### src/rtl/seg16_pkg.sv
// Shared types and constants for the 16-segment scroll controller slice.
package seg16_pkg;

   typedef logic [7:0] char_t;

   typedef enum logic [1:0] {
      IDLE,
      LOAD,
      WRITE,
      WAIT
   } state_t;

   localparam int unsigned NUM_DIGITS_DEF = 6;
   localparam char_t       BLANK_CHAR_DEF = 8'h20;
   localparam char_t       ASCII_LOWER_A  = 8'h61;
   localparam char_t       ASCII_LOWER_Z  = 8'h7A;

   // Lower-case ASCII letters map to upper case; everything else passes through.
   function automatic char_t to_upper(input char_t c);
      if ((c >= ASCII_LOWER_A) && (c <= ASCII_LOWER_Z)) begin
         return c - 8'h20;
      end
      return c;
   endfunction

endpackage

### src/rtl/seg16_msg_buf.sv
// Message character storage: one synchronous write port, one combinational
// read port. Carries no length or sequencing logic.
module seg16_msg_buf
   import seg16_pkg::*;
#(
   parameter int unsigned MAX_MSG = 32,
   localparam int unsigned IW     = (MAX_MSG > 1) ? $clog2(MAX_MSG) : 1
) (
   input  logic          clk,
   input  logic          we_i,
   input  logic [IW-1:0] wr_idx_i,
   input  char_t         wr_data_i,
   input  logic [IW-1:0] rd_idx_i,
   output char_t         rd_data_o
);

   char_t mem_q [MAX_MSG];

   // Store an accepted character at its message index.
   always_ff @(posedge clk) begin
      if (we_i) begin
         mem_q[wr_idx_i] <= wr_data_i;
      end
   end

   assign rd_data_o = mem_q[rd_idx_i];

endmodule

### src/rtl/seg16_scroll_ctrl.sv
// Sequencer feeding the 6-digit 16-segment display driver: collects an ASCII
// message, writes a NUM_DIGITS-wide window into the driver's character store
// (one position per matching digit_sel) and scrolls long messages.
// Optional build macro SEG16_UPPERCASE_EN: store 'a'..'z' as upper case.
module seg16_scroll_ctrl
   import seg16_pkg::*;
#(
   parameter int unsigned NUM_DIGITS = NUM_DIGITS_DEF,
   parameter int unsigned MAX_MSG    = 32,
   parameter int unsigned SCROLL_DIV = 25000000,
   parameter char_t       BLANK_CHAR = BLANK_CHAR_DEF
) (
   input  logic       clk,
   input  logic       rst,
   input  logic       msg_valid,
   output logic       msg_ready,
   input  logic [7:0] msg_char,
   input  logic       msg_last,
   input  logic       msg_clear,
   input  logic       scroll_en,
   input  logic [2:0] disp_digit_sel,
   output logic       disp_load,
   output logic [7:0] disp_char,
   output logic       busy,
   output logic [5:0] msg_len
);

   localparam int unsigned LW = $clog2(MAX_MSG + 1);
   localparam int unsigned OW = (MAX_MSG > 1) ? $clog2(MAX_MSG) : 1;
   localparam int unsigned TW = (SCROLL_DIV > 1) ? $clog2(SCROLL_DIV) : 1;

   state_t        state_q, state_d;
   logic [LW-1:0] len_q, len_d;
   logic [OW-1:0] offset_q, offset_d;
   logic [2:0]    wr_pos_q, wr_pos_d;
   logic [TW-1:0] timer_q, timer_d;

   logic          buf_we;
   logic [OW-1:0] buf_wr_idx;
   char_t         in_char;
   logic [OW-1:0] rd_idx;
   char_t         rd_char;
   logic [LW:0]   win_sum;
   logic          scroll_mode;
   logic          digit_hit;
   char_t         win_char;

`ifdef SEG16_UPPERCASE_EN
   assign in_char = to_upper(msg_char);
`else
   assign in_char = msg_char;
`endif

   assign scroll_mode = (len_q > LW'(NUM_DIGITS));
   assign digit_hit   = (disp_digit_sel == wr_pos_q);

   seg16_msg_buf #(
      .MAX_MSG (MAX_MSG)
   ) u_msg_buf (
      .clk       (clk),
      .we_i      (buf_we),
      .wr_idx_i  (buf_wr_idx),
      .wr_data_i (in_char),
      .rd_idx_i  (rd_idx),
      .rd_data_o (rd_char)
   );

   // Window lookup: (offset + wr_pos) mod len via a single conditional subtract.
   always_comb begin
      win_sum = (LW+1)'(offset_q) + (LW+1)'(wr_pos_q);
      if (win_sum >= {1'b0, len_q}) begin
         win_sum = win_sum - {1'b0, len_q};
      end
      rd_idx   = scroll_mode ? OW'(win_sum) : OW'(wr_pos_q);
      win_char = (scroll_mode || (LW'(wr_pos_q) < len_q)) ? rd_char : BLANK_CHAR;
   end

   // State register and datapath registers.
   always_ff @(posedge clk or posedge rst) begin
      if (rst) begin
         state_q  <= IDLE;
         len_q    <= '0;
         offset_q <= '0;
         wr_pos_q <= '0;
         timer_q  <= '0;
      end else begin
         state_q  <= state_d;
         len_q    <= len_d;
         offset_q <= offset_d;
         wr_pos_q <= wr_pos_d;
         timer_q  <= timer_d;
      end
   end

   // Next-state logic; msg_clear overrides every state and any valid character.
   always_comb begin
      state_d    = state_q;
      len_d      = len_q;
      offset_d   = offset_q;
      wr_pos_d   = wr_pos_q;
      timer_d    = timer_q;
      buf_we     = 1'b0;
      buf_wr_idx = OW'(len_q);
      if (msg_clear) begin
         // Empty message makes every window position blank; WRITE then exits to IDLE.
         state_d  = WRITE;
         len_d    = '0;
         offset_d = '0;
         wr_pos_d = '0;
         timer_d  = '0;
      end else begin
         case (state_q)
            IDLE: begin
               if (msg_valid) begin
                  buf_we     = 1'b1;
                  buf_wr_idx = '0;
                  len_d      = LW'(1);
                  offset_d   = '0;
                  wr_pos_d   = '0;
                  timer_d    = '0;
                  state_d    = (msg_last || (MAX_MSG == 1)) ? WRITE : LOAD;
               end
            end
            LOAD: begin
               if (msg_valid) begin
                  buf_we = 1'b1;
                  len_d  = len_q + 1'b1;
                  if (msg_last || (len_q == LW'(MAX_MSG - 1))) begin
                     state_d = WRITE;
                  end
               end
            end
            WRITE: begin
               if (digit_hit) begin
                  if (wr_pos_q == 3'(NUM_DIGITS - 1)) begin
                     wr_pos_d = '0;
                     timer_d  = '0;
                     state_d  = (len_q == '0) ? IDLE : WAIT;
                  end else begin
                     wr_pos_d = wr_pos_q + 3'd1;
                  end
               end
            end
            WAIT: begin
               if (scroll_mode && scroll_en) begin
                  if (timer_q == TW'(SCROLL_DIV - 1)) begin
                     timer_d  = '0;
                     offset_d = (LW'(offset_q) == (len_q - 1'b1)) ? '0 : offset_q + 1'b1;
                     state_d  = WRITE;
                  end else begin
                     timer_d = timer_q + 1'b1;
                  end
               end
            end
            default: state_d = IDLE;
         endcase
      end
   end

   // Outputs decoded from registered state plus msg_clear / digit_sel.
   always_comb begin
      msg_ready = 1'b0;
      disp_load = 1'b0;
      disp_char = BLANK_CHAR;
      busy      = 1'b1;
      case (state_q)
         IDLE: begin
            msg_ready = !msg_clear;
            busy      = 1'b0;
         end
         LOAD: msg_ready = !msg_clear;
         WRITE: begin
            disp_load = digit_hit && !msg_clear;
            disp_char = win_char;
         end
         default: ;
      endcase
   end

   assign msg_len = 6'(len_q);

endmodule

### config.mk
export PLATFORM = asap7
export DESIGN_NAME = seg16_scroll_ctrl
export DESIGN_NICKNAME = d
export VERILOG_FILES = /design/src/rtl/seg16_pkg.sv /design/src/rtl/seg16_msg_buf.sv /design/src/rtl/seg16_scroll_ctrl.sv
export SDC_FILE = /design/constraint.sdc
export NUM_CORES = 1
export LEC_CHECK = 0
export BUFFER_PORTS_ARGS = -buffer_cell BUFx4_ASAP7_75t_R
export CAP_MARGIN = 40
export CORE_MARGIN = 2
export CORE_UTILIZATION = 33
export CORNER = BC
export CTS_CLUSTER_SIZE = 8
export DETAILED_ROUTE_END_ITERATION = 12
export PLACE_DENSITY_LB_ADDON = 0.12
export SYNTH_ARGS = -nofsm -noshare
export SYNTH_HDL_FRONTEND = slang
export SYNTH_SLANG_ARGS = --single-unit
### constraint.sdc
# times in ps, capacitances in fF
create_clock -name clk -period 898 [get_ports clk]
set_clock_uncertainty 15 [all_clocks]
set_input_delay 44.9 -clock clk [delete_from_list [all_inputs] [get_ports clk]]
set_output_delay 44.9 -clock clk [all_outputs]
set_load 1 [all_outputs]
== Yosys cells after proc, flatten, opt, wreduce, memory -nomap -nowiden ==
Memory sizes are Yosys's and may differ from the RTL's.
Index checks and enable logic that the tools add are counted.

* Memories kept: 1
* Output and inout bits: 17
* Logic and storage cells: 96
* Memory bits (writable): 256
* Register bits: 41

{| class="wikitable"
|+ Memories
! name !! words !! width !! read ports !! clocked after memory_dff !! write ports !! line !! source
|-
| u_msg_buf.mem_q || 32 || 8 || 1 || 0 || 1 || seg16_msg_buf.sv:17 || <nowiki>char_t mem_q [MAX_MSG];</nowiki>
|}

* Reduce and logical (&&, ||, !) cells: 17
* Muxes and demuxes: 48
* $add $sub $neg: 7
* $lt $le $gt $ge: 3
* Equal/unequal tests: 15

{| class="wikitable"
|+ Operators by type and width
! operator !! number
|-
| $mux 25 || 6
|-
| $pmux 25 s3 || 1
|-
| $mux 5 || 10
|-
| $add 25x1->25 const B || 1
|-
| $eq 25x25->1 const B || 1
|-
| $ne 3x3->1 const B || 7
|-
| $mux 2 || 10
|-
| $mux 6 || 3
|-
| $mux 8 || 2
|-
| $mux 3 || 4
|-
| $pmux 6 s2 || 1
|-
| $pmux 5 s2 || 1
|-
| $reduce_bool 3->1 || 3
|-
| $mux 1 || 8
|-
| $pmux 2 s4 || 1
|-
| $reduce_and 7->1 || 1
|-
| $add 5x3->6 || 1
|-
| $add 6x1->6 const B || 1
|-
| $eq 5x6->1 || 1
|-
| $eq 6x5->1 const B || 1
|-
| $ge 6x6->1 || 1
|-
| $gt 6x3->1 const B || 1
|-
| $logic_not 6->1 || 1
|-
| $lt 3x6->1 || 1
|-
| 18 further kinds || 22
|}

== Longest topological paths before layout ==
Gate-level depths: netlist of run 1.

* Word-level depth: 7
* Depth in mapped cells: 20

== Cells and area by module ==
From an unflattened synthesis of run 1, not the netlist that was laid out.

* Cells, all modules: 1,748
* Area, all modules: 220.785 µm²

{| class="wikitable"
|+ By module, submodules not included
! module !! times used !! cells an instance !! seq. area each (µm²) !! area an instance (µm²)
|-
| seg16_msg_buf || 1 || 1,399 || 74.650 || 174.537
|-
| seg16_scroll_ctrl || 1 || 349 || 15.542 || 46.248
|}

== Worst setup path after synthesis of run 1 ==
Ideal clock, no wire load.

* Path kind: reg2out
* Start: register wr_pos_q[0]
* End: output disp_char[0]
* Path slack: 383.2 ps
* Arrival: 454.9 ps
* Stages on the path, launching flop included: 21
* Path through: DFFASRHQNx1 BUFx3 BUFx2 BUFx2 AND2x2 OA21x2 FAx1 MAJx2 AO221x1 BUFx3 AND4x1 BUFx6f OA31x2 BUFx6f OR3x2 BUFx12f BUFx12f OAI22x1 AO221x1 AO22x1 OA31x2

* Cells in the longest elaborated chain, start to end: 7
* Elaborated cells on any way between the ends: 10

{| class="wikitable"
|+ Ends and longest elaborated chain
! item !! line !! source
|-
| from (decl) || seg16_scroll_ctrl.sv:35 || <nowiki>logic [2:0] wr_pos_q, wr_pos_d;</nowiki>
|-
| from (signal assigned) || seg16_scroll_ctrl.sv:90 || <nowiki>wr_pos_q <= wr_pos_d;</nowiki>
|-
| $add 5x3->6 || seg16_scroll_ctrl.sv:70 || <nowiki>win_sum = (LW+1)'(offset_q) + (LW+1)'(wr_pos_q);</nowiki>
|-
| $sub 5x5->5 or $ge 6x6->1 (tied branches) || seg16_scroll_ctrl.sv:72, seg16_scroll_ctrl.sv:71 ||
|-
| $mux 5 || seg16_scroll_ctrl.sv:71 || <nowiki>if (win_sum >= {1'b0, len_q}) begin</nowiki>
|-
| $mux 5 || seg16_scroll_ctrl.sv:74 || <nowiki>rd_idx = scroll_mode ? OW'(win_sum) : OW'(wr_pos_q);</nowiki>
|-
| $mem_v2 32x8 || n/a ||
|-
| $mux 8 (*) || seg16_scroll_ctrl.sv:75 || <nowiki>win_char = (scroll_mode || (LW'(wr_pos_q) < len_q)) ? rd_char : BLANK_CHAR;</nowiki>
|-
| $mux 8 (*) || seg16_scroll_ctrl.sv:166 || <nowiki>case (state_q)</nowiki>
|-
| to (decl) || seg16_scroll_ctrl.sv:23 || <nowiki>output logic [7:0] disp_char,</nowiki>
|}

Mark *: on every way between the ends. The rest lies on a longest branch, timed or not.

== Worst setup path after layout of run 1 ==
* Start: register offset_q[0]
* End: output disp_char[6]

* Cells in the longest elaborated chain, start to end: 7
* Elaborated cells on any way between the ends: 8

{| class="wikitable"
|+ Ends and longest elaborated chain
! item !! line !! source
|-
| from (decl) || seg16_scroll_ctrl.sv:34 || <nowiki>logic [OW-1:0] offset_q, offset_d;</nowiki>
|-
| from (signal assigned) || seg16_scroll_ctrl.sv:89 || <nowiki>offset_q <= offset_d;</nowiki>
|-
| $add 5x3->6 (*) || seg16_scroll_ctrl.sv:70 ||
|-
| $sub 5x5->5 or $ge 6x6->1 (tied branches) || seg16_scroll_ctrl.sv:72, seg16_scroll_ctrl.sv:71 ||
|-
| $mux 5 (*) || seg16_scroll_ctrl.sv:71 ||
|-
| $mux 5 (*) || seg16_scroll_ctrl.sv:74 ||
|-
| $mem_v2 32x8 (*) || n/a ||
|-
| $mux 8 (*) || seg16_scroll_ctrl.sv:75 ||
|-
| $mux 8 (*) || seg16_scroll_ctrl.sv:166 ||
|}

Marks and branches as above.

==> results of run 1 <==
-- flip-flops by register name, summed over array words and instances, names as in the netlist --
signal,flops
u_msg_buf.mem_q,256
timer_q,25
msg_len,6
offset_q,5
wr_pos_q,3
state_q,2
-- power by group through the flow --
stage | clock network [W] | registers, W | logic (W)
finish | 0.000672 | 0.000526 | 0.000309
global route | 0.000699 | 0.000527 | 0.000324
CTS | 0.000679 | 0.000526 | 0.000311
detailed placement | 0 | 0.000538 | 0.000308
global placement | 0 | 0.000538 | 0.000305
floorplan | 0 | 0.000526 | 0.000293
-- cell families (layout without fill, tap and decap cells) --
group | Yosys count | after routing | synth area share, %
buf+inv | 194 | 149 | 6.19
fa+ha+maj | 9 | 9 | 0.590
xor+xnor | 23 | 23 | 1.56
simple gates | 652 | 652 | 25.0
compound gates | 597 | 597 | 28.6
flops | 297 | 297 | 38.0
other cells | 1 | 41 | 0.0184
-- area by class of cell --
cell class	instances	share of cell area, %
clock buffer	50	5.35
inverter	35	0.615
tie	41	0.707
multi-input combinational	1281	52.1
tap	246	2.83
timing repair buffer	60	2.37
clock inverter	4	0.465
sequential	297	35.5
-- final timing paths --
path / end / cells past startpoint
max in group asynchronous: msg_len[2]$_DFFE_PP0P_ / 5
min reg2reg: timer_q[18]$_DFFE_PP0P_ / 1
max reg2reg: timer_q[24]$_DFFE_PP0P_ / 11
min in group asynchronous: timer_q[22]$_DFFE_PP0P_ / 5
max: disp_char[6] / 13
min: u_msg_buf.mem_q[6][7]$_DFFE_PP_ / 3
-- cells in the mapped netlist, types with 8 or more instances --
library cell  instances  area [sq um]
NAND2x1             294          25.7
OA21x2              282          28.8
DFFHQNx1            256          74.6
BUFx2               144          10.5
AO21x1              106          9.27
AND2x2              105          9.19
AND4x1               71          7.25
AOI21x1              65          7.58
AND3x1               52          4.55
DFFASRHQNx1          41          15.5
OR3x1                38          3.32
AO221x1              33          4.81
INVx1                33          1.44
OAI22x1              33          4.81
OR2x2                30          2.62
NOR2x1               20          1.75
OR4x1                20          2.04
OA31x2               17          3.72
OAI21x1              17          1.98
XNOR2x2              11          1.76
XOR2x2               11          1.76
AO32x1               10          1.17
OR5x1                10          1.17
OA211x2               8         0.933
-- layer usage --
metal / GRT usage, % / up-vias / wire length (um)
M1: - / 6155 / -
M2: 17.9 / 9479 / 2640
M3: 15.4 / 672 / 3030
M4: 1.67 / 95 / 370
M5: 1.28 / 2 / 111
M6: 0 / 0 / 0
M7: 0 / - / 0
-- critical path: stages (launching register included) --
cell         delay (ps)
DFFASRHQNx1          80
NOR2x1               28
FAx1                 77
FAx1                 57
MAJx2                37
AO221x1              38
AND4x1               49
OA31x2               46
NOR2x2               27
NOR2x1               73
AO221x1              37
AO22x1               24
OA31x2               27
BUFx4                18
-- repair_timing --
| action | 4_1_cts | 5_1_grt |
|---|---|---|
| endpoints found under the hold margin | 166 | 0 |
| hold buffers | 16 | 0 |
| gates resized for setup | 0 | 0 |
-- stage by stage --
step	instances	cell area, sq um	total power [W]	hold WS [ps]	utilization, %
after detailed placement	1943	238	0.000846	27.9	33.6
final	2014	254	0.00151	7.99	35.9
after global placement	1941	237	0.000843	26.9	33.5
after CTS	2013	253	0.00152	4.82	35.8
after floorplan	1813	239	0.000819	24.8	-
after global routing	2014	254	0.00155	5.68	35.9
==> qor.csv, run 1 <==
metric,value,unit
status,finished clean,
fillers,3354,
slew_headroom,30.3,%
hold_violations,0,
cts_root_buf,BUFx8,
firstDrtPassIters,4,
grt_max_degree,57,
clockBufferDepth,3,
ys_async_sr_fraction,13.8,%
dr_total_vias,16403,
leakage,178,nW
grt_overflow,0,
drv_slew,0,
setup_viol,0,
multi_input_area,132,sq um
switching_share,28.9,%
timing.final.crit_share,85.9,%
die_h,30.8,um
grt_pass1_wl,9020,um
worst_pin_slew,223,ps
antenna_left,0,
h-tree-depth,2,
critical_path.endpoint_type,primary output,
cp-startpoint,offset_q[0]$_DFFE_PP0P_,
clock-sinks,297,
seqPwrFrac,34.9,%
yosysWarnings,1,
max_cap_viol_count,0,
synth_cell_type_count,46,
fmax,1300,MHz
vias_per_cell,8.14,
p_int,0.00107,W
grt_usage,7.48,%
rsz0062_at_grt,false,
crit_required,838,ps
drive_above_1_share,34.0,%
post_drt_wl_per_cell,3.05,um
syn_area_per_cell,0.134,sq um
powerDensity,5940,mW/mm^2
postCtsSetupBuffers,0,
drc_errors,0,
p_comb_share,20.5,%
nets,1779,
power_frac_clock,44.6,%
place_ws,207,ps
seq_area,90.2,sq um
cp.arrival,711,ps
start_kind,register,
die-area,949,sq um
die_w,30.8,um
tns,0,ps
finalWorstSetupSlack,127,ps
synthFlopType,DFFHQNx1,
netlist_area,237,sq um
final_common_cell,NAND2x1,
clock_latency,75,ps
core,707,sq um
hp-start,msg_char[7],
switching_power,0.000436,W
numCtsBuffers,43,
max-vdd-ir-drop,2.42,mV
path_class,register to primary output,
hp-class,input port to register,
port_buffers,33,
r2r_slack,423,ps
syn_inst,1773,
drt_iter0_markers,360,
path_max_fanout,28,
grt_pass1_vias,14628,
cts_tree,done,
num_io_pins,34,
rows,98,
rr_startpoint,msg_len[0]$_DFFE_PP0P_,
wirelength,6150,um
ys_ff_latch,297,
start_util,33.5,%
path_clk_slew,9,ps
fin_crit,771,ps
n_antenna_cell,0,
layout_common_cells,"NAND2x1 (294), OA21x2 (282), DFFHQNx1 (256)",
dp.final_hpwl,3940,um
synth_seq_area_share,38.0,%
area_growth,7.05,%
place_congestion,0.550,
Note: power is estimated with default switching activity, not from simulation.
==> run 2: changes to the inputs <==
Settings changed: BUFFER_PORTS_ARGS -buffer_cell BUFx4_ASAP7_75t_R to -buffer_cell BUFx2_ASAP7_75t_R, RECOVER_POWER set to 50.
==> run 2 against run 1 <==
Wire length shrank 0.37%. Critical endpoint unchanged. Worst hold slack worse by 3.5 ps. Cell area shrank 0.63%. First-iteration DRC count decreased by 10%. Die area is the same. Core utilization shrank 0.22 points. Largest cell class unchanged. Critical path depth unchanged.
==> qor.csv, run 2 (synthesized netlist as in run 1, its figures left out) <==
metric,value,unit,change
path_max_fanout,28,,unchanged
cts_tree,done,,
hold_violations,0,,unchanged
timing.final.crit_share,85.0,%,-0.82 points
antenna_left,0,,unchanged
place_congestion,0.552,,+0.22%
grt_pass1_vias,14409,,-1.5%
hold_slack,4.54,ps,-3.46 ps
cp_slowest_cell,DFFASRHQNx1,,
clock-sinks,297,,unchanged
wirelength,6120,um,-0.37%
cp.arrival,704,ps,-7 ps
rr_startpoint,msg_len[0]$_DFFE_PP0P_,,
drt_iter0_markers,324,,-10%
dr_total_vias,16473,,+0.43%
rows,98,,unchanged
drv_slew,0,,unchanged
drive_above_1_share,33.7,%,-0.30 points
numCtsBuffers,43,,unchanged
max_stage_delay,81,ps,about the same
fillers,3314,,-1.2%
cp-startpoint,offset_q[0]$_DFFE_PP0P_,,
path_clk_slew,9,ps,about the same
die-area,949,sq um,unchanged
clockBufferDepth,3,,unchanged
fmax,1310,MHz,+0.96%
ctsHoldBuffers,7,,-9
start_kind,register,,
num_io_pins,34,,unchanged
die_h,30.8,um,unchanged
powerDensity,5940,mW/mm^2,about the same
tns,0,ps,unchanged
hp-start,msg_char[5],,
status,finished clean,,
max_cap_viol_count,0,,unchanged
area_growth,6.38,%,
grt_overflow,0,,unchanged
start_util,33.5,%,unchanged
worst_pin_slew,202,ps,-21.1 ps
place_ws,220,ps,+13.2 ps
core,707,sq um,unchanged
dp.final_hpwl,3980,um,+0.90%
die_w,30.8,um,unchanged
n_antenna_cell,0,,unchanged
crit_required,838,ps,about the same
h-tree-depth,2,,unchanged
leakage,177,nW,-0.75%
path_class,register to primary output,,
setup_viol,0,,unchanged
power,0.00150,W,-0.55%
finalWorstSetupSlack,134,ps,+7.33 ps
slew_headroom,36.8,%,+6.6 points
layout_common_cells,"NAND2x1 (294), OA21x2 (282), DFFHQNx1 (256)",,
cts_resized,0,,unchanged
postCtsSetupBuffers,0,,unchanged
hp-class,input port to register,,
grt_usage,7.44,%,-0.048 points
rsz0062_at_grt,false,,
port_buffers,33,,unchanged
post_drt_wl_per_cell,3.05,um,about the same
firstDrtPassIters,4,,unchanged
fin_crit,764,ps,-7.33 ps
clock_latency,74,ps,about the same
vias_per_cell,8.21,,+0.83%
worstPathCellList,NOR2x1 > FAx1 > FAx1 > MAJx2 > AO221x1 > AND4x1 > OA31x2 > NOR2x2 > NOR2x1 > AO221x1 > AND3x1 > OA31x2 > BUFx2,,
regMostFlops,u_msg_buf.mem_q,,
critical_path.endpoint_type,primary output,,
grt_pass1_wl,8910,um,-1.2%
largest_reg_flops,256,,unchanged
grt_max_degree,72,,+26%
max-vdd-ir-drop,2.55,mV,+5.6%
cts_root_buf,BUFx8,,
final_common_cell,NAND2x1,,
drc_errors,0,,unchanged
nets,1770,,-0.51%
run 2: critical path: cells and delay by family (launching register included):
kind                       cells  cell delay, ps
AOI/OAI and AO/OA              4             141
buffers and inverters          1              14
DFF                            1              81
and+or+nand+nor                5             193
adders and majority gates      3             170
run 2: path summary, 6_finish.rpt:
path                                               endpoint  slack, ps  cells after the start
max in group asynchronous            timer_q[2]$_DFFE_PP0P_        810                      5
min in group asynchronous           timer_q[24]$_DFFE_PP0P_         16                      5
max                                            disp_char[6]        134                     13
min                        u_msg_buf.mem_q[20][5]$_DFFE_PP_          5                      2
min reg2reg                         timer_q[18]$_DFFE_PP0P_         27                      1
max reg2reg                         timer_q[24]$_DFFE_PP0P_        424                     11
run 2: per-stage QoR:
| step | cells | utilization [%] | area, sq um |
|---|---|---|---|
| after floorplan | 1813 | - | 239 |
| after global placement | 1941 | 33.4 | 236 |
| after detailed placement | 1941 | 33.4 | 236 |
| after CTS | 2003 | 35.6 | 252 |
| after global routing | 2006 | 35.7 | 252 |
| final | 2006 | 35.7 | 252 |
run 2: final cells by class:
| class | count | area [sq um] | area share [%] |
|---|---|---|---|
| clock buffers | 51 | 13.6 | 5.41 |
| clock inverters | 4 | 1.18 | 0.468 |
| inverters | 35 | 1.56 | 0.619 |
| multi-input cells | 1281 | 132 | 52.5 |
| flip-flops and latches | 297 | 90.2 | 35.8 |
| well taps | 246 | 7.17 | 2.84 |
| tie cells | 41 | 1.79 | 0.711 |
| repair buffers | 51 | 4.36 | 1.73 |
run 2: power breakdown:
part           internal [W]  leakage (nW)  switching (W)  total, W
logic              0.000132           127       0.000166  0.000298
registers          0.000502          36.0      0.0000246  0.000527
clock network      0.000432          14.3       0.000242  0.000674
run 2: routing by layer:
layer  part of all wire [%]  track usage, %  up-vias  wire, um
M4                      5.9            1.53       90       364
M3                       49            15.4      657      3020
M2                       43            17.8     9589      2630
M7                        0               0        -         0
M6                        0               0        0         0
M5                      1.7            1.21        0       104
M1                        -               -     6137         -
==> run 3: changes to the inputs <==
Settings changed: BUFFER_PORTS_ARGS -buffer_cell BUFx2_ASAP7_75t_R to unset, DONT_BUFFER_PORTS set to 1.
==> run 3 against run 2 <==
Critical path depth is 1 lower. Sequential power hardly changed. Combinational power is 2% higher. Sequential cell count stayed put. Cell count is 1.0% lower. First-iteration DRC count is 5.6% lower. Clock power hardly changed. Register-to-register slack worse by 4 ps. Core utilization is 0.16 points lower. Cell area is 0.44% lower. Total power is 0.23% higher. Via count is 1.0% lower.
==> qor.csv, run 3 (synthesized netlist as in run 1, its figures left out) <==
metric,value,unit,change
nets,1752,,-1.0%
power,0.00150,W,+0.23%
switching_share,28.7,%,-0.20 points
drv_slew,0,,unchanged
grt_pass1_wl,8940,um,+0.37%
vias_per_cell,8.21,,about the same
regMostFlops,u_msg_buf.mem_q,,
die_w,30.8,um,unchanged
tns,0,ps,unchanged
firstDrtPassIters,4,,unchanged
grt_pass1_vias,14317,,-0.64%
cts_tree,done,,
grt_use_m4,1.67,%,+0.14 points
crit_required,838,ps,about the same
slew_headroom,37.1,%,+0.29 points
drt_iter0_markers,306,,-5.6%
hp-class,input port to register,,
fin_crit,747,ps,-16.7 ps
grt_use_m2,17.6,%,-0.25 points
final_common_cell,NAND2x1,,
n_antenna_cell,0,,unchanged
core,707,sq um,unchanged
max_cap_viol_count,0,,unchanged
worst_pin_slew,201,ps,-0.915 ps
timing.final.crit_share,83.2,%,-1.9 points
clock-sinks,297,,unchanged
busiest_layer,M2,,
fmax,1340,MHz,+2.2%
seqPwrFrac,35.1,%,about the same
path_clk_slew,9,ps,about the same
drc_errors,0,,unchanged
power_frac_clock,44.8,%,-0.2 points
wirelength,6110,um,-0.21%
postCtsSetupBuffers,0,,unchanged
antenna_left,0,,unchanged
use_m3,15.6,%,+0.16 points
path_class,register to primary output,,
start_util,33.5,%,unchanged
post_drt_wl_per_cell,3.08,um,+0.79%
p_comb_share,20.1,%,+0.2 points
critical_path.endpoint_type,primary output,,
setup_viol,0,,unchanged
grt_max_degree,58,,-19%
die_h,30.8,um,unchanged
clockBufferDepth,3,,unchanged
rsz0062_at_grt,false,,
status,finished clean,,
path_max_fanout,28,,unchanged
clock_latency,75,ps,+2 ps
num_io_pins,34,,unchanged
port_buffers,0,,-100%
max-vdd-ir-drop,2.65,mV,+3.9%
powerDensity,5980,mW/mm^2,+0.68%
rows,98,,unchanged
grt_usage,7.46,%,+0.021 points
place_congestion,0.558,,+1.2%
area_growth,5.91,%,
dr_total_vias,16304,,-1.0%
grt_overflow,0,,unchanged
dp.final_hpwl,4050,um,+1.9%
numCtsBuffers,43,,unchanged
drive_above_1_share,32.9,%,-0.76 points
p_int,0.00107,W,+0.51%
h-tree-depth,2,,unchanged
switching_power,0.000431,W,-0.46%
cts_root_buf,BUFx8,,
die-area,949,sq um,unchanged
hold_violations,0,,unchanged
leakage,175,nW,-0.86%
cp.arrival,687,ps,-17 ps
largest_reg_flops,256,,unchanged
start_kind,register,,
layout_common_cells,"NAND2x1 (294), OA21x2 (282), DFFHQNx1 (256)",,
run 3: changes by cell type in the layout (fill, tap and decap cells not counted), sizes merged:
cell  change
BUF      -20
run 3: worst paths after layout:
kind	start	endpoint	slack, ps	cells after the start
setup / recovery	offset_q[0]$_DFFE_PP0P_	disp_char[6]	151	12
hold / removal	disp_digit_sel[2]	wr_pos_q[0]$_DFFE_PP0P_	4	5
setup reg to reg	msg_len[0]$_DFFE_PP0P_	timer_q[24]$_DFFE_PP0P_	421	11
hold reg to reg	timer_q[18]$_DFFE_PP0P_	timer_q[18]$_DFFE_PP0P_	28	1
max in group asynchronous	rst	offset_q[4]$_DFFE_PP0P_	814	5
min in group asynchronous	rst	timer_q[7]$_DFFE_PP0P_	21	5
run 3: worst max-delay path: stages (launching register included):
cell	delay, ps
DFFASRHQNx1	81
NOR2x1	28
FAx1	74
FAx1	59
MAJx2	37
AO221x1	38
AND4x1	49
OA31x2	47
NOR2x2	28
NOR2x1	63
AO221x1	36
AO22x1	20
OA31x2	27
run 3: through the flow:
| stage | instance area (sq um) | cells | hold slack, ps | utilization, % | setup WS [ps] |
|---|---|---|---|---|---|
| floorplan | 239 | 1813 | 24.8 | - | 383 |
| global placement | 234 | 1907 | 27.5 | 33.0 | 237 |
| detailed placement | 234 | 1909 | 27.3 | 33.1 | 240 |
| CTS | 251 | 1984 | 0.662 | 35.4 | 158 |
| global route | 251 | 1986 | 2.04 | 35.5 | 126 |
| finish | 251 | 1986 | 3.76 | 35.5 | 151 |
run 3: per-layer routing:
metal | vias to the layer above | wire [um]
M1 | 6098 | -
M2 | 9503 | 2570
M3 | 603 | 3060
M4 | 100 | 365
M5 | 0 | 114
M6 | 0 | 0
M7 | - | 0
run 3: timing repair:
item | 4_1_cts | 5_1_grt
hold buffers | 22 | 0
hold endpoints to repair | 313 | 0
gates resized for setup | 0 | 0
run 3: power groups by stage:
stage / clock network (W) / registers (W) / logic (W)
global placement: 0 / 0.000539 / 0.000282
finish: 0.000673 / 0.000527 / 0.000303
floorplan: 0 / 0.000526 / 0.000293
CTS: 0.000681 / 0.000527 / 0.000298
detailed placement: 0 / 0.000538 / 0.000284
global route: 0.000701 / 0.000527 / 0.000315
run 3: cell type report:
class / instances / area [sq um]
Clock buffer: 49 / 13.5
Tie cell: 41 / 1.79
Fill cell: 3282 / 456
Inverter: 35 / 1.56
Tap cell: 246 / 7.17
Multi-Input combinational cell: 1281 / 132
Sequential cell: 297 / 90.2
Timing Repair Buffer: 33 / 3.35
Clock inverter: 4 / 1.18
